The PDK used here is ASAP7 with modified .lib files: the timing, capacitance and power values were changed, while the .lef, .gds and wire RC files are unchanged. All results below are for the modified .lib, and differ from what the original PDK gives.

==> config.mk <==
export PLATFORM = asap7
export DESIGN_NAME = multicycle_ctrl_flat
export DESIGN_NICKNAME = d
export VERILOG_FILES = /design/src/rtl/mc_ctrl_pkg.sv /design/src/rtl/multicycle_ctrl_if.sv /design/src/rtl/mc_ctrl_outdec.sv /design/src/rtl/multicycle_ctrl.sv /design/src/flat_wrapper.sv
export SDC_FILE = /design/constraint.sdc
export NUM_CORES = 1
export LEC_CHECK = 0
export ABC_AREA = 1
export ABC_CLOCK_PERIOD_IN_PS = 212
export BC_NLDM_LIB_FILES = /design/modified/asap7sc7p5t_AO_RVT_FF_nldm_211120.lib /design/modified/asap7sc7p5t_INVBUF_RVT_FF_nldm_220122.lib /design/modified/asap7sc7p5t_OA_RVT_FF_nldm_211120.lib /design/modified/asap7sc7p5t_SIMPLE_RVT_FF_nldm_211120.lib /design/modified/asap7sc7p5t_SEQ_RVT_FF_nldm_220123.lib
export BUFFER_PORTS_ARGS = -buffer_cell BUFx2_ASAP7_75t_R
export CAP_MARGIN = 5
export CORE_ASPECT_RATIO = 1.1
export CORE_UTILIZATION = 55
export CORNER = BC
export CTS_BUF_LIST = BUFx2_ASAP7_75t_R
export DETAILED_ROUTE_END_ITERATION = 6
export MAX_ROUTING_LAYER = M5
export PLACE_DENSITY = 0.93
export SLEW_MARGIN = 20
export SYNTH_ARGS = -nofsm -noshare
export SYNTH_HDL_FRONTEND = slang
export SYNTH_SLANG_ARGS = --single-unit
==> constraint.sdc <==
# times in ps, capacitances in fF
create_clock -name clk -period 212 [get_ports clk]
set_input_delay 42.4 -clock clk [delete_from_list [all_inputs] [get_ports clk]]
set_output_delay 42.4 -clock clk [all_outputs]
set_load 0.5 [all_outputs]
==> src/rtl/mc_ctrl_pkg.sv <==
// Shared encodings for the multi-cycle MIPS controller: states, opcodes, ALUop, mux selects.
// The optional memory wait handshake (MCTRL_MEM_WAIT_EN) is implemented in multicycle_ctrl.
package mc_ctrl_pkg;

    typedef enum logic [3:0] {
        IDLE     = 4'd0,
        FETCH    = 4'd1,
        DECODE   = 4'd2,
        MEM_ADDR = 4'd3,
        MEM_RD   = 4'd4,
        MEM_WB   = 4'd5,
        MEM_WR   = 4'd6,
        R_EXEC   = 4'd7,
        R_WB     = 4'd8,
        BRANCH   = 4'd9,
        JUMP     = 4'd10,
        I_EXEC   = 4'd11,
        I_WB     = 4'd12
    } state_t;

    localparam logic [5:0] OP_RTYPE = 6'b000000;
    localparam logic [5:0] OP_LW    = 6'b100011;
    localparam logic [5:0] OP_SW    = 6'b101011;
    localparam logic [5:0] OP_BEQ   = 6'b000100;
    localparam logic [5:0] OP_J     = 6'b000010;
    localparam logic [5:0] OP_ADDI  = 6'b001000;
    localparam logic [5:0] OP_ORI   = 6'b001101;

    // ALUop is also decoded by the ALU control block, so keep these in sync with it.
    localparam logic [2:0] ALUOP_ADD   = 3'b000;
    localparam logic [2:0] ALUOP_SUB   = 3'b001;
    localparam logic [2:0] ALUOP_OR    = 3'b010;
    localparam logic [2:0] ALUOP_RTYPE = 3'b100;

    localparam logic [1:0] PCSRC_ALU    = 2'b00;
    localparam logic [1:0] PCSRC_ALUOUT = 2'b01;
    localparam logic [1:0] PCSRC_JUMP   = 2'b10;

    localparam logic [1:0] SRCB_REG    = 2'b00;
    localparam logic [1:0] SRCB_FOUR   = 2'b01;
    localparam logic [1:0] SRCB_IMM    = 2'b10;
    localparam logic [1:0] SRCB_IMM_SH = 2'b11;

    typedef struct packed {
        logic       pc_write;
        logic       pc_write_cond;
        logic       iord;
        logic       mem_read;
        logic       mem_write;
        logic       ir_write;
        logic       mem_to_reg;
        logic       reg_write;
        logic       reg_dst;
        logic       alu_src_a;
        logic       ext_zero;
        logic       instr_done;
        logic [1:0] pc_source;
        logic [1:0] alu_src_b;
        logic [2:0] alu_op;
    } ctrl_word_t;

    localparam ctrl_word_t CTRL_NONE = '0;

    function automatic logic is_known_op(input logic [5:0] op);
        return (op == OP_RTYPE) || (op == OP_LW) || (op == OP_SW) || (op == OP_BEQ) ||
               (op == OP_J) || (op == OP_ADDI) || (op == OP_ORI);
    endfunction

endpackage

==> src/rtl/multicycle_ctrl_if.sv <==
// Controller <-> datapath bundle. master = controller side, slave = datapath side.
// Controller outputs keep the datapath's historical MIPS signal names.
interface multicycle_ctrl_if;

    logic [5:0] opcode;
    logic       zero;
    logic       mem_ready;

    logic       PCWrite;
    logic       PCWriteCond;
    logic       IorD;
    logic       MemRead;
    logic       MemWrite;
    logic       IRWrite;
    logic       MemtoReg;
    logic       RegWrite;
    logic       RegDst;
    logic       ALUSrcA;
    logic       ext_zero;
    logic [1:0] PCSource;
    logic [1:0] ALUSrcB;
    logic [2:0] ALUop;
    logic [3:0] state;
    logic       instr_done;
    logic       illegal;

    // mem_ready is a level: a memory access state completes on the edge where it is 1.
    modport master (
        input  opcode, zero, mem_ready,
        output PCWrite, PCWriteCond, IorD, MemRead, MemWrite, IRWrite, MemtoReg,
               RegWrite, RegDst, ALUSrcA, ext_zero, PCSource, ALUSrcB, ALUop,
               state, instr_done, illegal
    );

    modport slave (
        output opcode, zero, mem_ready,
        input  PCWrite, PCWriteCond, IorD, MemRead, MemWrite, IRWrite, MemtoReg,
               RegWrite, RegDst, ALUSrcA, ext_zero, PCSource, ALUSrcB, ALUop,
               state, instr_done, illegal
    );

endinterface

==> src/rtl/mc_ctrl_outdec.sv <==
// Combinational state + opcode -> control word decoder for the multi-cycle controller.
// Fed with the next state, so the registered result lines up with that state's cycle.
module mc_ctrl_outdec
    import mc_ctrl_pkg::*;
(
    input  state_t     st,
    input  logic [5:0] opcode,
    output ctrl_word_t ctrl
);

    always_comb begin
        ctrl = CTRL_NONE;
        case (st)
            FETCH: begin
                ctrl.mem_read  = 1'b1;
                ctrl.ir_write  = 1'b1;
                ctrl.pc_write  = 1'b1;
                ctrl.alu_src_b = SRCB_FOUR;
                ctrl.alu_op    = ALUOP_ADD;
            end
            DECODE: begin
                ctrl.alu_src_b = SRCB_IMM_SH;
                ctrl.alu_op    = ALUOP_ADD;
            end
            MEM_ADDR: begin
                ctrl.alu_src_a = 1'b1;
                ctrl.alu_src_b = SRCB_IMM;
                ctrl.alu_op    = ALUOP_ADD;
            end
            MEM_RD: begin
                ctrl.mem_read = 1'b1;
                ctrl.iord     = 1'b1;
            end
            MEM_WB: begin
                ctrl.reg_write  = 1'b1;
                ctrl.mem_to_reg = 1'b1;
                ctrl.instr_done = 1'b1;
            end
            MEM_WR: begin
                ctrl.mem_write  = 1'b1;
                ctrl.iord       = 1'b1;
                ctrl.instr_done = 1'b1;
            end
            R_EXEC: begin
                ctrl.alu_src_a = 1'b1;
                ctrl.alu_op    = ALUOP_RTYPE;
            end
            R_WB: begin
                ctrl.reg_write  = 1'b1;
                ctrl.reg_dst    = 1'b1;
                ctrl.instr_done = 1'b1;
            end
            BRANCH: begin
                ctrl.alu_src_a     = 1'b1;
                ctrl.alu_op        = ALUOP_SUB;
                ctrl.pc_write_cond = 1'b1;
                ctrl.pc_source     = PCSRC_ALUOUT;
                ctrl.instr_done    = 1'b1;
            end
            JUMP: begin
                ctrl.pc_write   = 1'b1;
                ctrl.pc_source  = PCSRC_JUMP;
                ctrl.instr_done = 1'b1;
            end
            I_EXEC: begin
                ctrl.alu_src_a = 1'b1;
                ctrl.alu_src_b = SRCB_IMM;
                // ori zero-extends its immediate; addi keeps the sign-extended add
                if (opcode == OP_ORI) begin
                    ctrl.alu_op   = ALUOP_OR;
                    ctrl.ext_zero = 1'b1;
                end else begin
                    ctrl.alu_op   = ALUOP_ADD;
                end
            end
            I_WB: begin
                ctrl.reg_write  = 1'b1;
                ctrl.instr_done = 1'b1;
            end
            default: ctrl = CTRL_NONE;
        endcase
    end

endmodule

==> src/rtl/multicycle_ctrl.sv <==
// Multi-cycle MIPS main control FSM: state register, registered control word, memory wait.
// Define MCTRL_MEM_WAIT_EN to stall FETCH/MEM_RD/MEM_WR until mem_ready is high.
module multicycle_ctrl
    import mc_ctrl_pkg::*;
(
    input  logic              clk,
    input  logic              rst_n,
    multicycle_ctrl_if.master bus
);

    state_t     state_q;
    state_t     state_d;
    ctrl_word_t ctrl_d;
    ctrl_word_t ctrl_q;
    logic       ready;
    logic       stall;
    logic       unused_inputs;

`ifdef MCTRL_MEM_WAIT_EN
    assign ready = bus.mem_ready;
`else
    assign ready = 1'b1;
`endif

    // zero goes straight to the datapath PC-enable; the controller never looks at it
    assign unused_inputs = &{1'b0, bus.zero, bus.mem_ready};

    assign stall = ((state_q == FETCH) || (state_q == MEM_RD) || (state_q == MEM_WR)) & ~ready;

    always_ff @(posedge clk or negedge rst_n) begin
        if (!rst_n) begin
            state_q <= IDLE;
        end else begin
            state_q <= state_d;
        end
    end

    always_comb begin
        state_d = state_q;
        case (state_q)
            IDLE:     state_d = FETCH;
            FETCH:    if (ready) state_d = DECODE;
            DECODE: begin
                case (bus.opcode)
                    OP_RTYPE:        state_d = R_EXEC;
                    OP_LW, OP_SW:    state_d = MEM_ADDR;
                    OP_BEQ:          state_d = BRANCH;
                    OP_J:            state_d = JUMP;
                    OP_ADDI, OP_ORI: state_d = I_EXEC;
                    default:         state_d = FETCH;
                endcase
            end
            MEM_ADDR: state_d = (bus.opcode == OP_LW) ? MEM_RD : MEM_WR;
            MEM_RD:   if (ready) state_d = MEM_WB;
            MEM_WR:   if (ready) state_d = FETCH;
            R_EXEC:   state_d = R_WB;
            I_EXEC:   state_d = I_WB;
            MEM_WB, R_WB, I_WB, BRANCH, JUMP: state_d = FETCH;
            default:  state_d = IDLE;
        endcase
    end

    mc_ctrl_outdec u_outdec (
        .st     (state_d),
        .opcode (bus.opcode),
        .ctrl   (ctrl_d)
    );

    always_ff @(posedge clk or negedge rst_n) begin
        if (!rst_n) begin
            ctrl_q <= CTRL_NONE;
        end else begin
            ctrl_q <= ctrl_d;
        end
    end

    // Commit strobes are masked while a memory state is still waiting on mem_ready
    assign bus.PCWrite     = ctrl_q.pc_write & ~stall;
    assign bus.IRWrite     = ctrl_q.ir_write & ~stall;
    assign bus.instr_done  = ctrl_q.instr_done & ~stall;
    assign bus.PCWriteCond = ctrl_q.pc_write_cond;
    assign bus.IorD        = ctrl_q.iord;
    assign bus.MemRead     = ctrl_q.mem_read;
    assign bus.MemWrite    = ctrl_q.mem_write;
    assign bus.MemtoReg    = ctrl_q.mem_to_reg;
    assign bus.RegWrite    = ctrl_q.reg_write;
    assign bus.RegDst      = ctrl_q.reg_dst;
    assign bus.ALUSrcA     = ctrl_q.alu_src_a;
    assign bus.ext_zero    = ctrl_q.ext_zero;
    assign bus.PCSource    = ctrl_q.pc_source;
    assign bus.ALUSrcB     = ctrl_q.alu_src_b;
    assign bus.ALUop       = ctrl_q.alu_op;
    assign bus.state       = state_q;

    // The opcode only becomes valid during DECODE, so this flag is decoded from the live IR
    assign bus.illegal = (state_q == DECODE) & ~is_known_op(bus.opcode);

endmodule

==> src/flat_wrapper.sv <==
// flat-port wrapper written by rule: the top's interface ports become plain ports
module multicycle_ctrl_flat import mc_ctrl_pkg::*;
  (clk, rst_n, bus_opcode, bus_zero, bus_mem_ready, bus_PCWrite, bus_PCWriteCond, bus_IorD, bus_MemRead, bus_MemWrite, bus_IRWrite, bus_MemtoReg, bus_RegWrite, bus_RegDst, bus_ALUSrcA, bus_ext_zero, bus_PCSource, bus_ALUSrcB, bus_ALUop, bus_state, bus_instr_done, bus_illegal);
  multicycle_ctrl_if bus_i ();
  input  logic clk;
  input  logic rst_n;
  input wire logic [$bits(bus_i.opcode)-1:0] bus_opcode;
  input wire logic [$bits(bus_i.zero)-1:0] bus_zero;
  input wire logic [$bits(bus_i.mem_ready)-1:0] bus_mem_ready;
  output wire logic [$bits(bus_i.PCWrite)-1:0] bus_PCWrite;
  output wire logic [$bits(bus_i.PCWriteCond)-1:0] bus_PCWriteCond;
  output wire logic [$bits(bus_i.IorD)-1:0] bus_IorD;
  output wire logic [$bits(bus_i.MemRead)-1:0] bus_MemRead;
  output wire logic [$bits(bus_i.MemWrite)-1:0] bus_MemWrite;
  output wire logic [$bits(bus_i.IRWrite)-1:0] bus_IRWrite;
  output wire logic [$bits(bus_i.MemtoReg)-1:0] bus_MemtoReg;
  output wire logic [$bits(bus_i.RegWrite)-1:0] bus_RegWrite;
  output wire logic [$bits(bus_i.RegDst)-1:0] bus_RegDst;
  output wire logic [$bits(bus_i.ALUSrcA)-1:0] bus_ALUSrcA;
  output wire logic [$bits(bus_i.ext_zero)-1:0] bus_ext_zero;
  output wire logic [$bits(bus_i.PCSource)-1:0] bus_PCSource;
  output wire logic [$bits(bus_i.ALUSrcB)-1:0] bus_ALUSrcB;
  output wire logic [$bits(bus_i.ALUop)-1:0] bus_ALUop;
  output wire logic [$bits(bus_i.state)-1:0] bus_state;
  output wire logic [$bits(bus_i.instr_done)-1:0] bus_instr_done;
  output wire logic [$bits(bus_i.illegal)-1:0] bus_illegal;
  assign bus_i.opcode = bus_opcode;
  assign bus_i.zero = bus_zero;
  assign bus_i.mem_ready = bus_mem_ready;
  assign bus_PCWrite = bus_i.PCWrite;
  assign bus_PCWriteCond = bus_i.PCWriteCond;
  assign bus_IorD = bus_i.IorD;
  assign bus_MemRead = bus_i.MemRead;
  assign bus_MemWrite = bus_i.MemWrite;
  assign bus_IRWrite = bus_i.IRWrite;
  assign bus_MemtoReg = bus_i.MemtoReg;
  assign bus_RegWrite = bus_i.RegWrite;
  assign bus_RegDst = bus_i.RegDst;
  assign bus_ALUSrcA = bus_i.ALUSrcA;
  assign bus_ext_zero = bus_i.ext_zero;
  assign bus_PCSource = bus_i.PCSource;
  assign bus_ALUSrcB = bus_i.ALUSrcB;
  assign bus_ALUop = bus_i.ALUop;
  assign bus_state = bus_i.state;
  assign bus_instr_done = bus_i.instr_done;
  assign bus_illegal = bus_i.illegal;
  multicycle_ctrl u_core (.clk(clk), .rst_n(rst_n), .bus(bus_i));
endmodule
==> asap7_excerpts/config.mk <==
# From asap7/config.mk (excerpt)
# A value set with ?= is a default, which the design's own settings replace.
export DONT_USE_CELLS          = *x1p*_ASAP7* *xp*_ASAP7*
export DONT_USE_CELLS          += SDF* ICG*
export MIN_ROUTING_LAYER       ?= M2
export MIN_CLK_ROUTING_LAYER   ?= M4
export MAX_ROUTING_LAYER       ?= M7
==> asap7_excerpts/tech.lef <==
# From asap7/lef/asap7_tech_1x_201209.lef (excerpt)
LAYER M1
  TYPE ROUTING ;
  DIRECTION VERTICAL ;
  PITCH 0.036 ;
  WIDTH 0.018 ;
END M1
LAYER M2
  TYPE ROUTING ;
  DIRECTION HORIZONTAL ;
  WIDTH 0.018 ;
  PITCH 0.045 0.036 ;
END M2
LAYER M3
  TYPE ROUTING ;
  DIRECTION VERTICAL ;
  PITCH 0.036 ;
  WIDTH 0.018 ;
END M3
LAYER M4
  TYPE ROUTING ;
  DIRECTION HORIZONTAL ;
  PITCH 0.048 ;
  WIDTH 0.024 ;
END M4
LAYER M5
  TYPE ROUTING ;
  DIRECTION VERTICAL ;
  PITCH 0.048 ;
  WIDTH 0.024 ;
END M5
LAYER M6
  TYPE ROUTING ;
  DIRECTION HORIZONTAL ;
  PITCH 0.064 ;
  WIDTH 0.032 ;
END M6
LAYER M7
  TYPE ROUTING ;
  DIRECTION VERTICAL ;
  PITCH 0.064 ;
  WIDTH 0.032 ;
  TYPE ROUTING ;
  DIRECTION VERTICAL ;
END M7
# From asap7/lef/asap7sc7p5t_28_R_1x_220121a.lef (excerpt)
SITE asap7sc7p5t
  CLASS CORE ;
  SIZE 0.054 BY 0.270 ;
END asap7sc7p5t
==> asap7_excerpts/setRC.tcl <==
# From asap7/setRC.tcl (excerpt)
# Resistance in kohm and capacitance in fF, per um of wire. Final timing uses extracted values instead.
set_layer_rc -layer M2 -resistance 4.62311E-02 -capacitance 1.84542E-01
set_layer_rc -layer M3 -resistance 3.63251E-02 -capacitance 1.53955E-01
set_layer_rc -layer M4 -resistance 2.03083E-02 -capacitance 1.89434E-01
set_layer_rc -layer M5 -resistance 1.93005E-02 -capacitance 1.71593E-01
set_layer_rc -layer M6 -resistance 1.18619E-02 -capacitance 1.76146E-01
set_layer_rc -layer M7 -resistance 1.25311E-02 -capacitance 1.47030E-01
set_wire_rc -signal -resistance 3.23151E-02 -capacitance 1.73323E-01
set_wire_rc -clock -resistance 5.13971E-02 -capacitance 1.44549E-01
==> asap7_excerpts/modified/cells.lib <==
/* modified .lib (not the original values) */
/* Excerpt of the modified library that the flow read. Cells: for some kinds of gate, the type with
   the most total area after synthesis of run 1. Some cells of the worst setup path after synthesis
   of run 1 are included. Delay tables are given for some arcs of that path, cut to the rows and
   columns near its slews and loads. Where several tables fit an arc's edges, the slowest sets its
   delay; tables that set no delay on this path are left out. Further tables are examples, with
   their first few index points only. All files have the units and conditions of the first.
   Everything else is left out. */
/* /design/modified/asap7sc7p5t_AO_RVT_FF_nldm_211120.lib (modified) */
library (asap7sc7p5t_AO_RVT_FF_nldm_211120) {
  delay_model : table_lookup;
  capacitive_load_unit (1,ff);
  leakage_power_unit : "1pW";
  time_unit : "1ps";
  voltage_unit : "1V";
  nom_voltage : 0.77;
  lu_table_template (delay_template_7x7_x1) {
    variable_1 : input_net_transition;
    variable_2 : total_output_net_capacitance;
  }
  cell (AOI21x1_ASAP7_75t_R) {
    area : 0.11664;
    leakage_power () {
      value : 40.3963;
    }
    pin (Y) {
      direction : output;
      function : "(!A1 * !B) + (!A2 * !B)";
      timing () {
        related_pin : "B";
        timing_sense : negative_unate;
        timing_type : combinational;
        when : "(A1 * !A2)";
        cell_rise (delay_template_7x7_x1) {
          index_1 ("5, 10");
          index_2 ("0.72, 1.44, 2.88");
          values ( \
            "6.5896, 8.23915, 11.5092", \
            "7.86879, 9.53746, 12.788" \
          );
        }
      }
    }
    pin (A1) {
      direction : input;
      capacitance : 1.25219;
    }
    pin (A2) {
      direction : input;
      capacitance : 1.10067;
    }
    pin (B) {
      direction : input;
      capacitance : 1.25404;
    }
  }
}
/* /design/modified/asap7sc7p5t_INVBUF_RVT_FF_nldm_220122.lib (modified) */
library (asap7sc7p5t_INVBUF_RVT_FF_nldm_211120) {
  lu_table_template (delay_template_7x7_x1) {
    variable_1 : input_net_transition;
    variable_2 : total_output_net_capacitance;
  }
  power_lut_template (power_template_7x7_x1) {
    variable_1 : input_transition_time;
    variable_2 : total_output_net_capacitance;
  }
  cell (BUFx2_ASAP7_75t_R) {
    area : 0.0729;
    leakage_power () {
      value : 56.5361;
    }
    pin (Y) {
      direction : output;
      function : "A";
      timing () {
        related_pin : "A";
        timing_sense : positive_unate;
        timing_type : combinational;
        cell_rise (delay_template_7x7_x1) {
          index_1 ("5, 10");
          index_2 ("1.44, 2.88, 5.76");
          values ( \
            "7.82813, 9.23894, 11.7406", \
            "8.76875, 10.176, 12.6792" \
          );
        }
      }
    }
    pin (A) {
      direction : input;
      capacitance : 0.773236;
    }
  }
  cell (INVx1_ASAP7_75t_R) {
    area : 0.04374;
    leakage_power () {
      value : 26.093;
    }
    pin (Y) {
      direction : output;
      function : "!A";
      internal_power () {
        related_pin : "A";
        rise_power (power_template_7x7_x1) {
          index_1 ("5, 10, 20");
          index_2 ("0.72, 1.44");
          values ( \
            "0.146747, 0.151136", \
            "0.141292, 0.143934", \
            "0.143198, 0.14423" \
          );
        }
      }
    }
    pin (A) {
      direction : input;
      capacitance : 0.799948;
    }
  }
  cell (INVx3_ASAP7_75t_R) {
    area : 0.0729;
    pin (Y) {
      direction : output;
      function : "!A";
      timing () {
        related_pin : "A";
        timing_sense : negative_unate;
        timing_type : combinational;
        cell_fall (delay_template_7x7_x1) {
          index_1 ("5, 10");
          index_2 ("2.88, 5.76, 11.52");
          values ( \
            "3.71331, 5.33731, 8.56872", \
            "4.66096, 6.47924, 9.6732" \
          );
        }
      }
    }
    pin (A) {
      direction : input;
      capacitance : 2.29256;
    }
  }
}
/* /design/modified/asap7sc7p5t_OA_RVT_FF_nldm_211120.lib (modified) */
library (asap7sc7p5t_OA_RVT_FF_nldm_211120) {
  lu_table_template (delay_template_7x7_x1) {
    variable_1 : input_net_transition;
    variable_2 : total_output_net_capacitance;
  }
  cell (OAI21x1_ASAP7_75t_R) {
    area : 0.11664;
    leakage_power () {
      value : 44.8716;
    }
    pin (Y) {
      direction : output;
      function : "(!A1 * !A2) + (!B)";
      timing () {
        related_pin : "A1";
        timing_sense : negative_unate;
        timing_type : combinational;
        cell_rise (delay_template_7x7_x1) {
          index_1 ("5, 10");
          index_2 ("0.72, 1.44");
          values ( \
            "6.48048, 8.10903", \
            "7.76009, 9.36309" \
          );
        }
      }
    }
    pin (A1) {
      direction : input;
      capacitance : 1.46227;
    }
    pin (A2) {
      direction : input;
      capacitance : 1.27313;
    }
    pin (B) {
      direction : input;
      capacitance : 1.62709;
    }
  }
}
/* /design/modified/asap7sc7p5t_SIMPLE_RVT_FF_nldm_211120.lib (modified) */
library (asap7sc7p5t_SIMPLE_RVT_FF_nldm_250407) {
  lu_table_template (delay_template_7x7) {
    variable_1 : input_net_transition;
    variable_2 : total_output_net_capacitance;
  }
  power_lut_template (power_template_7x7) {
    variable_1 : input_transition_time;
    variable_2 : total_output_net_capacitance;
  }
  cell (AND3x1_ASAP7_75t_R) {
    area : 0.08748;
    cell_leakage_power : 41.9135;
    leakage_power () {
      value : 41.9135;
    }
    pin (Y) {
      direction : output;
      function : "(A * B * C)";
    }
    pin (A) {
      direction : input;
      capacitance : 0.797053;
    }
    pin (B) {
      direction : input;
      capacitance : 0.747185;
    }
    pin (C) {
      direction : input;
      capacitance : 0.787409;
    }
  }
  cell (AND3x4_ASAP7_75t_R) {
    area : 0.20412;
    pin (Y) {
      direction : output;
      function : "(A * B * C)";
      timing () {
        related_pin : "A";
        timing_sense : positive_unate;
        timing_type : combinational;
        cell_rise (delay_template_7x7) {
          index_1 ("10, 20");
          index_2 ("2.88, 5.76");
          values ( \
            "16.0181, 18.3495", \
            "18.2047, 20.5266" \
          );
        }
      }
    }
    pin (A) {
      direction : input;
      capacitance : 1.32402;
    }
    pin (B) {
      direction : input;
      capacitance : 1.26967;
    }
    pin (C) {
      direction : input;
      capacitance : 1.31295;
    }
  }
  cell (MAJx2_ASAP7_75t_R) {
    area : 0.13122;
    cell_leakage_power : 90.0204;
    leakage_power () {
      value : 90.0204;
    }
    pin (Y) {
      direction : output;
      function : "(A * B) + (A * C) + (B * C)";
      timing () {
        related_pin : "A";
        timing_sense : positive_unate;
        timing_type : combinational;
        cell_rise (delay_template_7x7) {
          index_1 ("5, 10");
          index_2 ("1.44, 2.88, 5.76");
          values ( \
            "11.3871, 13.1489, 16.1627", \
            "12.3768, 14.1358, 17.1423" \
          );
        }
      }
    }
    pin (A) {
      direction : input;
      capacitance : 0.726098;
    }
    pin (B) {
      direction : input;
      capacitance : 1.37577;
    }
    pin (C) {
      direction : input;
      capacitance : 1.18477;
    }
  }
  cell (NAND2x1_ASAP7_75t_R) {
    area : 0.08748;
    cell_leakage_power : 33.5905;
    leakage_power () {
      value : 33.5905;
    }
    pin (Y) {
      direction : output;
      function : "(!A) + (!B)";
      timing () {
        related_pin : "A";
        timing_sense : negative_unate;
        timing_type : combinational;
        cell_rise (delay_template_7x7) {
          index_1 ("5, 10");
          index_2 ("0.72, 1.44, 2.88");
          values ( \
            "5.27336, 6.6349, 9.28152", \
            "6.38791, 7.75758, 10.4222" \
          );
        }
      }
    }
    pin (A) {
      direction : input;
      capacitance : 1.53215;
    }
    pin (B) {
      direction : input;
      capacitance : 1.53438;
    }
  }
  cell (NOR2x1_ASAP7_75t_R) {
    area : 0.08748;
    cell_leakage_power : 29.3587;
    leakage_power () {
      value : 29.3587;
    }
    pin (Y) {
      direction : output;
      function : "(!A * !B)";
      timing () {
        related_pin : "B";
        timing_sense : negative_unate;
        timing_type : combinational;
        cell_fall (delay_template_7x7) {
          index_1 ("10, 20");
          index_2 ("5.76, 11.52, 23.04");
          values ( \
            "13.5659, 22.9475, 41.6218", \
            "15.7579, 25.1732, 43.8872" \
          );
        }
      }
      internal_power () {
        related_pin : "B";
        rise_power (power_template_7x7) {
          index_1 ("5, 10");
          index_2 ("0.72, 1.44");
          values ( \
            "0.501188, 0.512771", \
            "0.488311, 0.497916" \
          );
        }
      }
    }
    pin (A) {
      direction : input;
      capacitance : 1.13302;
    }
    pin (B) {
      direction : input;
      capacitance : 1.14836;
    }
  }
  cell (NOR2x2_ASAP7_75t_R) {
    area : 0.1458;
    pin (Y) {
      direction : output;
      function : "(!A * !B)";
      timing () {
        related_pin : "B";
        timing_sense : negative_unate;
        timing_type : combinational;
        cell_rise (delay_template_7x7) {
          index_1 ("20, 40, 80");
          index_2 ("2.88, 5.76, 11.52, 23.04");
          values ( \
            "8.42667, 11.578, 16.856, 27.2824", \
            "10.6728, 14.798, 21.2188, 31.8067", \
            "13.6534, 19.0529, 27.5054, 40.4804" \
          );
        }
      }
    }
    pin (A) {
      direction : input;
      capacitance : 2.19264;
    }
    pin (B) {
      direction : input;
      capacitance : 2.31564;
    }
  }
  cell (OR2x2_ASAP7_75t_R) {
    area : 0.08748;
    cell_leakage_power : 59.8074;
    leakage_power () {
      value : 59.8074;
    }
    pin (Y) {
      direction : output;
      function : "(A) + (B)";
      timing () {
        related_pin : "A";
        timing_sense : positive_unate;
        timing_type : combinational;
        cell_rise (delay_template_7x7) {
          index_1 ("5, 10, 20");
          index_2 ("1.44, 2.88, 5.76");
          values ( \
            "16.5691, 19.3012, 24.1177", \
            "18.3795, 21.1046, 25.9299", \
            "21.7916, 24.5166, 29.3292" \
          );
        }
      }
    }
    pin (A) {
      direction : input;
      capacitance : 0.614307;
    }
    pin (B) {
      direction : input;
      capacitance : 0.612085;
    }
  }
  cell (TIEHIx1_ASAP7_75t_R) {
    area : 0.04374;
    cell_leakage_power : 0.553501;
    leakage_power () {
      value : 0.553501;
    }
    pin (H) {
      direction : output;
      function : "1";
    }
  }
  cell (XOR2x2_ASAP7_75t_R) {
    area : 0.16038;
    cell_leakage_power : 74.1284;
    leakage_power () {
      value : 74.1284;
    }
    pin (Y) {
      direction : output;
      function : "(A * !B) + (!A * B)";
      timing () {
        related_pin : "A";
        timing_sense : non_unate;
        timing_type : combinational;
        cell_rise (delay_template_7x7) {
          index_1 ("5, 10, 20");
          index_2 ("1.44, 2.88, 5.76");
          values ( \
            "15.2561, 16.9635, 19.87", \
            "16.2252, 17.9353, 20.8413", \
            "17.9106, 19.6221, 22.5299" \
          );
        }
      }
    }
    pin (A) {
      direction : input;
      capacitance : 1.27466;
    }
    pin (B) {
      direction : input;
      capacitance : 1.38463;
    }
  }
}
/* /design/modified/asap7sc7p5t_SEQ_RVT_FF_nldm_220123.lib (modified) */
library (asap7sc7p5t_SEQ_RVT_FF_nldm_220123) {
  lu_table_template (delay_template_7x7) {
    variable_1 : input_net_transition;
    variable_2 : total_output_net_capacitance;
  }
  power_lut_template (passive_power_template_7x1) {
    variable_1 : input_transition_time;
  }
  cell (DFFASRHQNx1_ASAP7_75t_R) {
    area : 0.37908;
    leakage_power () {
      value : 150.63;
    }
    pin (QN) {
      direction : output;
      function : "IQN";
      timing () {
        related_pin : "CLK";
        timing_sense : non_unate;
        timing_type : rising_edge;
        cell_rise (delay_template_7x7) {
          index_1 ("5, 10");
          index_2 ("2.88, 5.76, 11.52");
          values ( \
            "44.4532, 53.7441, 69.5485", \
            "45.9201, 55.209, 71.049" \
          );
        }
      }
    }
    pin (CLK) {
      direction : input;
      capacitance : 0.709444;
      internal_power () {
        when : "(!D * !RESETN * !SETN * !QN)";
        rise_power (passive_power_template_7x1) {
          index_1 ("5, 10");
          values ( \
            "0.22077, 0.217576" \
          );
        }
      }
    }
    pin (D) {
      direction : input;
      capacitance : 0.879035;
    }
    pin (RESETN) {
      direction : input;
      capacitance : 1.1321;
    }
    pin (SETN) {
      direction : input;
      capacitance : 1.64189;
    }
    ff (IQN,IQNN) {
      clear : "!SETN";
      clocked_on : "CLK";
      next_state : "!D";
      preset : "!RESETN";
    }
  }
}
(results with the modified .lib)
# After elaboration in Yosys (flattened, before gate mapping)
# Index checks and enable logic that the tools add are counted.
[word_totals]
ff_bits = 23
input_bits = 10
wordCells = 86
[op_classes]
n_eq_ne = 30
muxes = 20
bitwise_logic = 2
n_reduce_logical = 18
[ops]
columns = ["operator", "count"]
rows = [
  ["4-bit == test (second input constant)", 10],
  ["4-bit by 3-bit == test with 1-bit output (second input constant)", 8],
  ["4-bit case mux with 7 select lines", 1],
  ["4-bit case mux with 5 select lines", 1],
  ["4-bit by 2-bit == test with 1-bit output (second input constant)", 4],
  ["1-bit two-way mux", 13],
  ["6-bit by 4-bit == test with 1-bit output (second input constant)", 2],
  ["6-bit == test (second input constant)", 2],
  ["2-bit OR reduction", 6],
  ["3-bit case mux with 3 select lines", 1],
  ["4-bit by 1-bit == test with 1-bit output (second input constant)", 2],
  ["7-bit OR reduction", 1],
  ["6-bit by 2-bit == test with 1-bit output (second input constant)", 1],
  ["6-bit by 3-bit == test with 1-bit output (second input constant)", 1],
  ["6-bit zero test", 1],
  ["1-bit logical OR", 6],
  ["2-bit case mux with 3 select lines", 1],
  ["6-bit OR reduction", 1],
  ["4-bit zero test", 1],
  ["2-bit two-way mux", 2],
  ["2-bit case mux with 2 select lines", 1],
  ["4-bit OR reduction", 1],
  ["3-bit OR reduction", 1],
  ["1-bit bitwise AND", 1],
  ["1-bit inverter", 1],
]

# Logic depth before layout (Yosys ltp)
# Gate-level depths: netlist of run 1.
[logic_depth]
ltp_word = 9
mapped_depth = 10
ltp_nobuf = 10

# By module
# A second synthesis of run 1 with hierarchy kept.
[unflattened]
hier_cells = 131
hier_area_um2 = 18.546
[by_module_without_submodules]
columns = ["mod", "n_inst", "cells_per_inst", "area_per_inst_um2"]
rows = [
  ["multicycle_ctrl", 1, 88, 14.216],
  ["mc_ctrl_outdec", 1, 43, 4.330],
]

# Least setup slack after synthesis of run 1
# Ideal clock, no wire load.
[synth_timing]
path_type = "register to register"
startpoint = "register u_core.state_q[2] (netlist: u_core.bus.state[2])"
endpoint = "register u_core.ctrl_q (netlist bit u_core.bus.ext_zero)"
arrival_time_ps = 142.4
t_required_ps = 197.8
slack_ps = 55.4
stages_incl_launch_ff = 9
n_path_buf = 0
path_cell_list = "DFFASRHQNx1 -> INVx4 -> NOR2x2 -> AND3x4 -> INVx3 -> AOI21x1 -> NOR2x1 -> NOR2x2 -> AND3x1"
[synth_via]
elab_chain_len = 5
word_cells_on_any_way = 17
classes_between = "eq/ne (13); mux (2); reduce/logical (2)"
[synth_lines]
columns = ["item", "line_no", "source"]
rows = [
  ["from (decl)", "multicycle_ctrl.sv:11", "state_t state_q;"],
  ["from (signal assigned)", "multicycle_ctrl.sv:34", "state_q <= state_d;"],
  ["4-bit by 3-bit == test with 1-bit output, or another cell as far along", "multicycle_ctrl.sv:40", "case (state_q)"],
  ["7-bit OR reduction (no source line)", "--", ""],
  ["4-bit case mux with 7 select lines (*)", "multicycle_ctrl.sv:40", ""],
  ["4-bit == test (*)", "mc_ctrl_outdec.sv:13", "case (st)"],
  ["1-bit two-way mux (*)", "mc_ctrl_outdec.sv:13", ""],
  ["to (signal assigned)", "multicycle_ctrl.sv:73", "ctrl_q <= ctrl_d;"],
  ["to (decl)", "multicycle_ctrl.sv:14", "ctrl_word_t ctrl_q;"],
]
# Mark *: on every way between the ends. The rest lies on a longest branch, timed or not.

# Worst setup path in the final report of run 1
[layout_timing]
startpoint = "register u_core.state_q[2] (netlist: u_core.bus.state[2])"
endpoint = "output port bus_illegal"
[layout_via]
elab_chain_len = 2
[layout_lines]
columns = ["item", "line_no", "source"]
rows = [
  ["4-bit by 2-bit == test with 1-bit output", "multicycle_ctrl.sv:96", "assign bus.illegal = (state_q == DECODE) & ~is_known_op(bus.opcode);"],
  ["1-bit bitwise AND", "multicycle_ctrl.sv:96", ""],
  ["to (decl)", "flat_wrapper.sv:26", "output wire logic [$bits(bus_i.illegal)-1:0] bus_illegal;"],
]
# No other way between the ends.

# Cells and area after synthesis of run 1, for the excerpt's cell types
[synth_cell_usage]
columns = ["lib_cell", "count", "total_area_um2"]
rows = [
  ["DFFASRHQNx1", 20, 7.582],
  ["NOR2x1", 20, 1.750],
  ["INVx1", 29, 1.268],
  ["NAND2x1", 14, 1.225],
  ["AOI21x1", 5, 0.583],
  ["AND3x1", 5, 0.437],
  ["NOR2x2", 3, 0.437],
  ["INVx3", 4, 0.292],
  ["OAI21x1", 2, 0.233],
  ["BUFx2", 3, 0.219],
  ["AND3x4", 1, 0.204],
  ["XOR2x2", 1, 0.160],
  ["MAJx2", 1, 0.131],
  ["OR2x2", 1, 0.087],
  ["TIEHIx1", 1, 0.044],
  ["types not in the excerpt (9)", 15, 1.735],
  ["all cells", 125, 16.388],
]

# Slew, load and delay along the worst setup path after synthesis of run 1
# Ideal clock, no wire load.
[synth_launch]
path_type = "register to register"
launch_clk_at_ps = 0.0
[synth_path_arcs]
columns = ["lib_cell", "arc", "edge_in_out", "input_transition_ps", "fanout", "output_load_fF", "cell_delay_ps"]
rows = [
  ["DFFASRHQNx1", "CLK to QN", "rise to rise", 0.0, 3, 5.45, 51.3],
  ["INVx4", "A to Y", "rise to fall", 40.4, 4, 4.16, 7.7],
  ["NOR2x2", "A to Y", "fall to rise", 9.7, 3, 3.54, 7.6],
  ["AND3x4", "A to Y", "rise to rise", 10.1, 2, 3.04, 16.2],
  ["INVx3", "A to Y", "rise to fall", 8.8, 5, 6.24, 6.5],
  ["AOI21x1", "B to Y", "fall to rise", 8.8, 1, 1.15, 8.6],
  ["NOR2x1", "B to Y", "rise to fall", 11.9, 3, 6.99, 16.0],
  ["NOR2x2", "B to Y", "fall to rise", 27.0, 5, 6.14, 13.1],
  ["AND3x1", "B to Y", "rise to rise", 17.9, 1, 0.88, 15.6],
]
[synth_capture]
arrival_time_ps = 142.4
t_required_ps = 197.8
slack_ps = 55.4

(results with the modified .lib)
==> impl_results.md, run 1 <==
* Mapped Area at 16.4 sq um
* Leak at 0.00623 uW
* Clk sinks at 20
* Max Slew Vio Count at 0
* Seq/Total Area, Yosys at 46.3%
* Post-CTS resize count at 0
* Yosys warns at 1
* CP max stage delay at 57 ps
* Multi-input gate area at 6.72 sq um
* Critical path class: reg -> out
* Fin crit period at 181 ps
* RSZ-0062 raised after global routing: no
* Vias post-DR at 1044
* I/O Pins at 34
* Root buffer cell: BUFx2
* Initial Utilization at 59.2%
* Core area at 27.7 sq um
* Remaining Overflow, GRT at 0
* Drt wl/cell at 1.13 um
* Crit path cell chain: INVx4 -> NOR2x2 -> AND3x4 -> AND4x1 -> BUFx2
* Min-Delay Path Class: in -> async
* Post-CTS Setup Inserts at 0
* Hold buffer count at CTS at 0
* CP startpoint: u_core.bus.state[2]$_DFF_PN0_
* Reg2reg start: u_core.bus.state[2]$_DFF_PN0_
* WL final at 242 um
* Mapped Cells at 125
* Die area at 55.6 sq um
* Maximum vdd drop at 14.8 mV
* Remaining DRCs at 0
* CTS tree: done
* M2 Use GR at 9.67%
* Synth cell types at 24
* Final setup fails at 0
* Largest net degree at the start of global routing at 21
* H-tree depth at 1
* Fin crit share at 85.3%
* Worst path slowest cell: DFFASRHQNx1
* Most common cell after layout, fill and taps aside: BUFx2
* M3 usage at 14.3%
* GRT M4 Usage at 1.91%
* Vias in the first global route at 1077
* Die X at 7.20 um
* Register Area at 7.58 sq um
* Yosys reg bits at 20
* Crit-path max FO at 4
* Syn Area/Cell at 0.131 sq um
* Core Rows at 20
* Worst Setup Start Kind: register
* Status: completed
* Worst Tran Pin Value at 53.3 ps
* Hpwl dp at 224 um
* First-pass GRT wire length at 426 um
* Most frequent cells in the layout: BUFx2, INVx1, NOR2x1, DFFASRHQNx1, TIEHIx1
* Total Neg Setup Slack at 0 ps
* R2R setup slack at 46 ps
* N_diodes at 0
* Critical Path RT at 170 ps
* CTS Buf Count at 3
* Worst skew pair latency at 22 ps
* Busiest grt layer: M3
* PwrDens at 29300 mW/mm^2
* Total power at 604 uW
* IO Port Bufs at 31
* Placement Setup Slack at 48.1 ps
* DR iter-0 viols at 49
* CTS max path bufs at 2
* Layout area overhead at 26.0%
* CP arrival at 139 ps
* Number of routed nets with antenna violations at 0
* Post-Route Utilization at 74.5%
* Final setup margin at 31.1 ps
* Final Hold Vio Count at 0
* Top Family by Delay on Critical Path: flip-flops
* Fmax at 5530 MHz
* Clock slew at reported path FFs at 18 ps
* Routability cong. at 0.530
* Bufs and invs on worst path at 2
* Tot GR Track Use at 7.93%
* Die Y at 7.72 um
* Layout cell share with drive strength beyond 1 at 31.4%
* Max-cap violation count at 0
* Drt pass-1 iters at 2
* NumNets Final at 187
* Filler cells at 146
* DR vias/cell at 4.86
* CP Capture Type: output port
* Clk_skew at 2.53 ps
* Slew headroom at 83.3%
-- Yosys cell counts (all sizes together) --
cell type,count,area (sq um)
INV,37,1.82
AO21,1,0.0875
BUF,3,0.219
NOR3,3,0.481
AND3,7,0.744
TIEHI,1,0.0437
AND4,1,0.102
OAI21,2,0.233
MAJ,1,0.131
OR2,1,0.0875
AND2,3,0.262
XOR2,1,0.160
DFFASRHQN,20,7.58
NOR2,23,2.19
AOI21,5,0.583
NAND2,15,1.37
NAND3,1,0.292
-- cells by family after synthesis --
kind of cell	share of synthesized area [%]
AO/OA/AOI/OAI	5.52
XOR/XNOR	0.979
adder cells (fa/ha/maj)	0.801
buffers and inverters	12.5
flip-flops	46.3
other	0.267
AND/OR/NAND/NOR	33.7
-- state kept, by name, indices dropped and copies added (netlist names) --
name                    flops
u_core.bus.MemRead          1
u_core.bus.ext_zero         1
u_core.bus.state            4
u_core.bus.ALUSrcA          1
u_core.bus.MemtoReg         1
u_core.ctrl_q               3
u_core.bus.PCWriteCond      1
u_core.bus.RegWrite         1
u_core.bus.ALUSrcB          2
u_core.bus.RegDst           1
u_core.bus.ALUop            1
u_core.bus.PCSource         1
u_core.bus.IorD             1
u_core.bus.MemWrite         1
-- per-layer routing --
| layer | vias up | wire [um] |
|---|---|---|
| M1 | 435 | - |
| M2 | 532 | 63 |
| M5 | 0 | 17 |
| M6 | 0 | 0 |
| M7 | - | 0 |
| M4 | 19 | 23 |
| M3 | 58 | 137 |
-- power breakdown --
group / total [uW] / switching, uW / internal (uW)
clock: 67.5 / 52.0 / 15.6
sequential: 159 / 35.8 / 124
combinational: 377 / 258 / 119
-- metrics by stage --
step / hold slack (ps) / cells / area [sq um]
3_3_place_gp: 44.9 / 212 / 20.4
2_1_floorplan: 26.2 / 144 / 17.2
6_report: 19.4 / 215 / 20.6
3_5_place_dp: 45.3 / 212 / 20.4
5_1_grt: 18.8 / 215 / 20.6
4_1_cts: 20.8 / 215 / 20.6
-- cell type report --
| cell class | instances | share of cell area (%) |
|---|---|---|
| Sequential cell | 20 | 36.7 |
| Inverter | 37 | 8.83 |
| Timing Repair Buffer | 31 | 10.9 |
| Multi-Input combinational cell | 64 | 32.6 |
| Tie cell | 20 | 4.24 |
| Tap cell | 40 | 5.65 |
| Clock buffer | 3 | 1.06 |
-- final timing paths --
| check | depth (start not counted) | to |
|---|---|---|
| setup / recovery | 5 | bus_illegal |
| hold / removal | 1 | u_core.bus.ext_zero$_DFF_PN0_ |
| setup reg to reg | 8 | u_core.bus.ext_zero$_DFF_PN0_ |
| hold reg to reg | 1 | u_core.bus.RegDst$_DFF_PN0_ |
| max in group asynchronous | 1 | u_core.bus.state[2]$_DFF_PN0_ |
| min in group clk | 4 | u_core.bus.ext_zero$_DFF_PN0_ |
-- worst reg2reg max path: cells and delay by family (launching register included) --
family | cells | stage delay, ps
buffers and inverters | 2 | 16
AO/OA/AOI/OAI | 1 | 10
flip-flops | 1 | 57
AND/OR/NAND/NOR | 5 | 73
Note: power is estimated with default switching activity, not from simulation.
==> run 2: changes to the inputs <==
Settings changed: BUFFER_PORTS_ARGS -buffer_cell BUFx2_ASAP7_75t_R to -buffer_cell BUFx3_ASAP7_75t_R.
(results with the modified .lib)
==> impl_results.md, run 2 (synthesis results as in run 1) <==
* Max FFs per register at 4
* Routability cong. at 0.525
* Root buffer cell: BUFx2
* Min-Delay Path Class: in -> async
* CTS tree: done
* Layout cell share with drive strength beyond 1 at 31.8%
* Final Hold Vio Count at 0
* IO Port Bufs at 31
* Largest net degree at the start of global routing at 21
* Critical Path RT at 170 ps
* NumNets Final at 187
* M3 wire len at 140 um
* Most common cell after layout, fill and taps aside: BUFx3
* Crit path cell chain: INVx4 -> NOR2x2 -> AND3x4 -> AND4x1 -> BUFx3
* Clk sinks at 20
* Worst path slowest cell: DFFASRHQNx1
* Clk_skew at 2.28 ps
* Number of routed nets with antenna violations at 0
* CP max stage delay at 58 ps
* Initial Utilization at 59.2%
* Core area at 27.7 sq um
* DR iter-0 viols at 28
* Most frequent cells in the layout: BUFx3, INVx1, NOR2x1, DFFASRHQNx1, TIEHIx1
* Worst Setup Start Kind: register
* Remaining DRCs at 0
* Remaining Overflow, GRT at 0
* Drt wl/cell at 1.12 um
* Post-Route Utilization at 76.4%
* Status: completed
* Max Slew Vio Count at 0
* CTS Buf Count at 3
* Fmax at 5440 MHz
* Fin crit share at 86.7%
* Final setup fails at 0
* I/O Pins at 34
* Die area at 55.6 sq um
* WL final at 242 um
* Worst Hold Slack at 13.1 ps
* Die X at 7.20 um
* RSZ-0062 raised after global routing: no
* CTS max path bufs at 2
* Top Family by Delay on Critical Path: flip-flops
* Clock slew at reported path FFs at 20 ps
* Hpwl dp at 221 um
* Vias post-DR at 1027
* Crit-path max FO at 4
* Total power at 629 uW
* Post-CTS resize count at 0
* M4 WL at 20 um
* PwrDens at 29800 mW/mm^2
* DR vias/cell at 4.75
* Worst Tran Pin Value at 47.5 ps
* Die Y at 7.72 um
* WP depth at 5
* Leak at 0.00679 uW
* Vias in the first global route at 1081
* N_diodes at 0
* Layout area overhead at 29.1%
* WL M2 at 68 um
* Drt pass-1 iters at 2
* CP Capture Type: output port
* CP arrival at 142 ps
* Fin crit period at 184 ps
* Post-CTS Setup Inserts at 0
* First-pass GRT wire length at 419 um
* H-tree depth at 1
* Critical path class: reg -> out
* Bufs and invs on worst path at 2
* Slew headroom at 85.2%
* Maximum vdd drop at 14.3 mV
* Core Rows at 20
* Total Neg Setup Slack at 0 ps
* Max-cap violation count at 0
* Tot GR Track Use at 7.74%
* Worst skew pair latency at 23 ps
* Path depth of the worst reg2reg path at 8
* Hold buffer count at CTS at 0
==> run 2: cell type report <==
| type | instances | area (sq um) |
|---|---|---|
| flip-flops and latches | 20 | 7.58 |
| multi-input cells | 64 | 6.72 |
| fillers | 141 | 6.55 |
| repair buffers | 31 | 2.71 |
| inverters | 37 | 1.82 |
| well taps | 40 | 1.17 |
| tie cells | 20 | 0.875 |
| clock buffers | 3 | 0.219 |
| clock inverters | 1 | 0.0583 |
==> run 2: report_power, final <==
part	leakage [uW]	internal, uW	switching, uW	total (uW)
clock	0.000111	16.9	57.1	74.0
combinational	0.00498	135	261	396
sequential	0.00169	123	35.9	159
==> run 2: final timing paths <==
kind / end / startpoint / slack [ps]
max: bus_illegal / u_core.bus.state[2]$_DFF_PN0_ / 28
min: u_core.bus.ALUSrcA$_DFF_PN0_ / rst_n / 13
max reg2reg: u_core.bus.ext_zero$_DFF_PN0_ / u_core.bus.state[2]$_DFF_PN0_ / 43
min reg2reg: u_core.bus.RegDst$_DFF_PN0_ / u_core.bus.state[3]$_DFF_PN0_ / 55
max in group asynchronous: u_core.bus.MemtoReg$_DFF_PN0_ / rst_n / 186
min in group clk: u_core.bus.ext_zero$_DFF_PN0_ / bus_opcode[0] / 35
==> run 2: worst register-to-register path, delay by kind of cell (launching register included) <==
kind                   cells  stage delay [ps]
AND/OR/NAND/NOR            5               74
buffers and inverters      2               16
flip-flops                 1               58
AO/OA/AOI/OAI              1                9
==> run 2: metrics by stage <==
step	area [sq um]	setup slack [ps]	std cells
CTS	21.2	28.3	216
global placement	20.9	50.1	212
global route	21.2	25.3	216
detailed placement	20.9	46.5	212
finish	21.2	28.1	216
floorplan	17.2	55.4	144
==> run 2: metal layers <==
layer  global-route usage [%]  up-vias  share of wire (%)
M1                          -      436                  -
M6                          -        0                  0
M4                       1.91       17                8.3
M7                          -        -                  0
M2                       9.45      525                 28
M5                       2.38        0                5.0
M3                       14.7       49                 58
==> run 3: changes to the inputs <==
Settings changed: ABC_CLOCK_PERIOD_IN_PS 212 to 160, CORE_UTILIZATION 55 to 49, PLACE_DENSITY 0.93 to 0.89.
Clock period 212 ps to 160 ps, I/O delays scaled along.
(results with the modified .lib)
==> impl_results.md, run 3 (synthesis results as in run 1) <==
* Most frequent cells in the layout: BUFx3, INVx1, NOR2x1, DFFASRHQNx1, TIEHIx1
* Clk sinks at 20
* M2 Use GR at 9.06%
* Post-route non-filler standard cell count at 228
* GRT M4 Usage at 1.21%
* Path depth of the worst reg2reg path at 8
* Reg2reg start: u_core.bus.state[1]$_DFF_PN0_
* Final setup fails at 0
* RSZ-0062 raised after global routing: yes
* Die X at 7.51 um
* Clock slew at reported path FFs at 20 ps
* CP arrival at 127 ps
* N_diodes at 0
* Worst Tran Pin Value at 38.7 ps
* Max Slew Vio Count at 0
* Worst Setup Start Kind: register
* Max FFs per register at 4
* Worst skew pair latency at 23 ps
* Placed cells at 221
* Multi-input gate area at 6.72 sq um
* Core Rows at 22
* Clk_skew at 1.76 ps
* Slew headroom at 87.9%
* Total power at 871 uW
* CP Capture Type: output port
* Largest net degree at the start of global routing at 21
* Crit-path max FO at 5
* NumNets Final at 195
* Die Y at 8.07 um
* Status: completed
* R2R setup slack at 6 ps
* Fin crit period at 159 ps
* Fin crit share at 99.4%
* Vias in the first global route at 1126
* Critical path class: reg -> out
* Initial Utilization at 50.6%
* Hold buffer count at CTS at 0
* Vias post-DR at 1081
* Top Family by Delay on Critical Path: flip-flops
* CTS Buf Count at 3
* Layout cell share with drive strength beyond 1 at 34.8%
* Leak at 0.00732 uW
* Fmax at 6290 MHz
* Post-CTS resize count at 0
* Remaining Overflow, GRT at 0
* Register Area at 7.58 sq um
* Crit path cell chain: INVx3 -> AND3x4 -> AND4x1 -> BUFx3
* Most common cell after layout, fill and taps aside: BUFx3
* Max-cap violation count at 0
* WP depth at 4
* Busiest grt layer: M3
* DR iter-0 viols at 15
* H-tree depth at 1
* CP startpoint: u_core.bus.state[1]$_DFF_PN0_
* First-pass GRT wire length at 445 um
* Worst path slowest cell: DFFASRHQNx1
* Number of routed nets with antenna violations at 0
* Hpwl dp at 235 um
* FF-to-FF End: u_core.bus.ALUSrcB[0]$_DFF_PN0_
* Die area at 60.6 sq um
* CTS tree: done
* PwrDens at 39700 mW/mm^2
* Core area at 32.4 sq um
* Routability cong. at 0.532
* DR vias/cell at 4.74
* CP max stage delay at 51 ps
* WL final at 261 um
* Critical Path RT at 128 ps
* Root buffer cell: BUFx2
* M3 usage at 13.7%
* Bufs and invs on worst path at 2
* CTS max path bufs at 2
* I/O Pins at 34
* Maximum vdd drop at 23.1 mV
* Filler cells at 187
* Tot GR Track Use at 7.47%
* Drt pass-1 iters at 2
* Drt wl/cell at 1.14 um
* Min-Delay Path Class: in -> async
* Layout area overhead at 34.1%
* IO Port Bufs at 31
* Final Hold Vio Count at 0
* Remaining DRCs at 0
* Worst Setup EP: bus_illegal
==> run 3: area by class of cell <==
cell class,instances,share of cell area [%]
Tap cell,44,5.84
Inverter,37,8.29
Timing Repair Buffer,39,15.5
Clock buffer,3,0.995
Sequential cell,20,34.5
Multi-Input combinational cell,64,30.6
Clock inverter,1,0.265
Tie cell,20,3.98
==> run 3: routing by layer <==
layer	part of all wire (%)	wire (um)
M2	28	74
M5	6.5	17
M6	0	0
M7	0	0
M4	4.6	12
M3	60	156
==> run 3: power by group <==
part	internal, uW	leakage [uW]	switching (uW)
clock network	22.4	0.000111	75.8
logic	206	0.00552	377
registers	164	0.00169	26.7
total	392	0.00732	479
==> run 3: how the worst min path moves through the flow <==
stage | startpoint | endpoint | slack [ps] | cells after the start
global placement | rst_n | u_core.bus.RegDst$_DFF_PN0_ | 33 | 1
finish | rst_n | u_core.bus.RegDst$_DFF_PN0_ | 3 | 1
CTS | rst_n | u_core.bus.RegDst$_DFF_PN0_ | 3 | 1
floorplan | rst_n | u_core.bus.ALUSrcA$_DFF_PN0_ | 16 | 0
global route | rst_n | u_core.bus.RegDst$_DFF_PN0_ | 4 | 1
detailed placement | rst_n | u_core.bus.RegDst$_DFF_PN0_ | 33 | 1
==> run 3: repair_timing <==
item                                    in CTS  in global routing
pin swaps                                    2                  1
endpoints found under the setup margin       1                  4
setup buffers                                2                  1
==> run 3: through the flow <==
step	worst slack [ps]	setup TNS, ps	instance area, sq um	utilization, %	hold slack (ps)
final	0.989	0	22.0	67.8	2.76
after CTS	-1.63	-1.63	21.9	67.6	3.35
after global routing	-2.77	-2.77	22.0	67.8	3.56
after global placement	6.11	0	21.4	66.2	32.9
after detailed placement	3.97	0	21.4	66.2	32.9
after floorplan	3.43	0	17.2	-	15.8
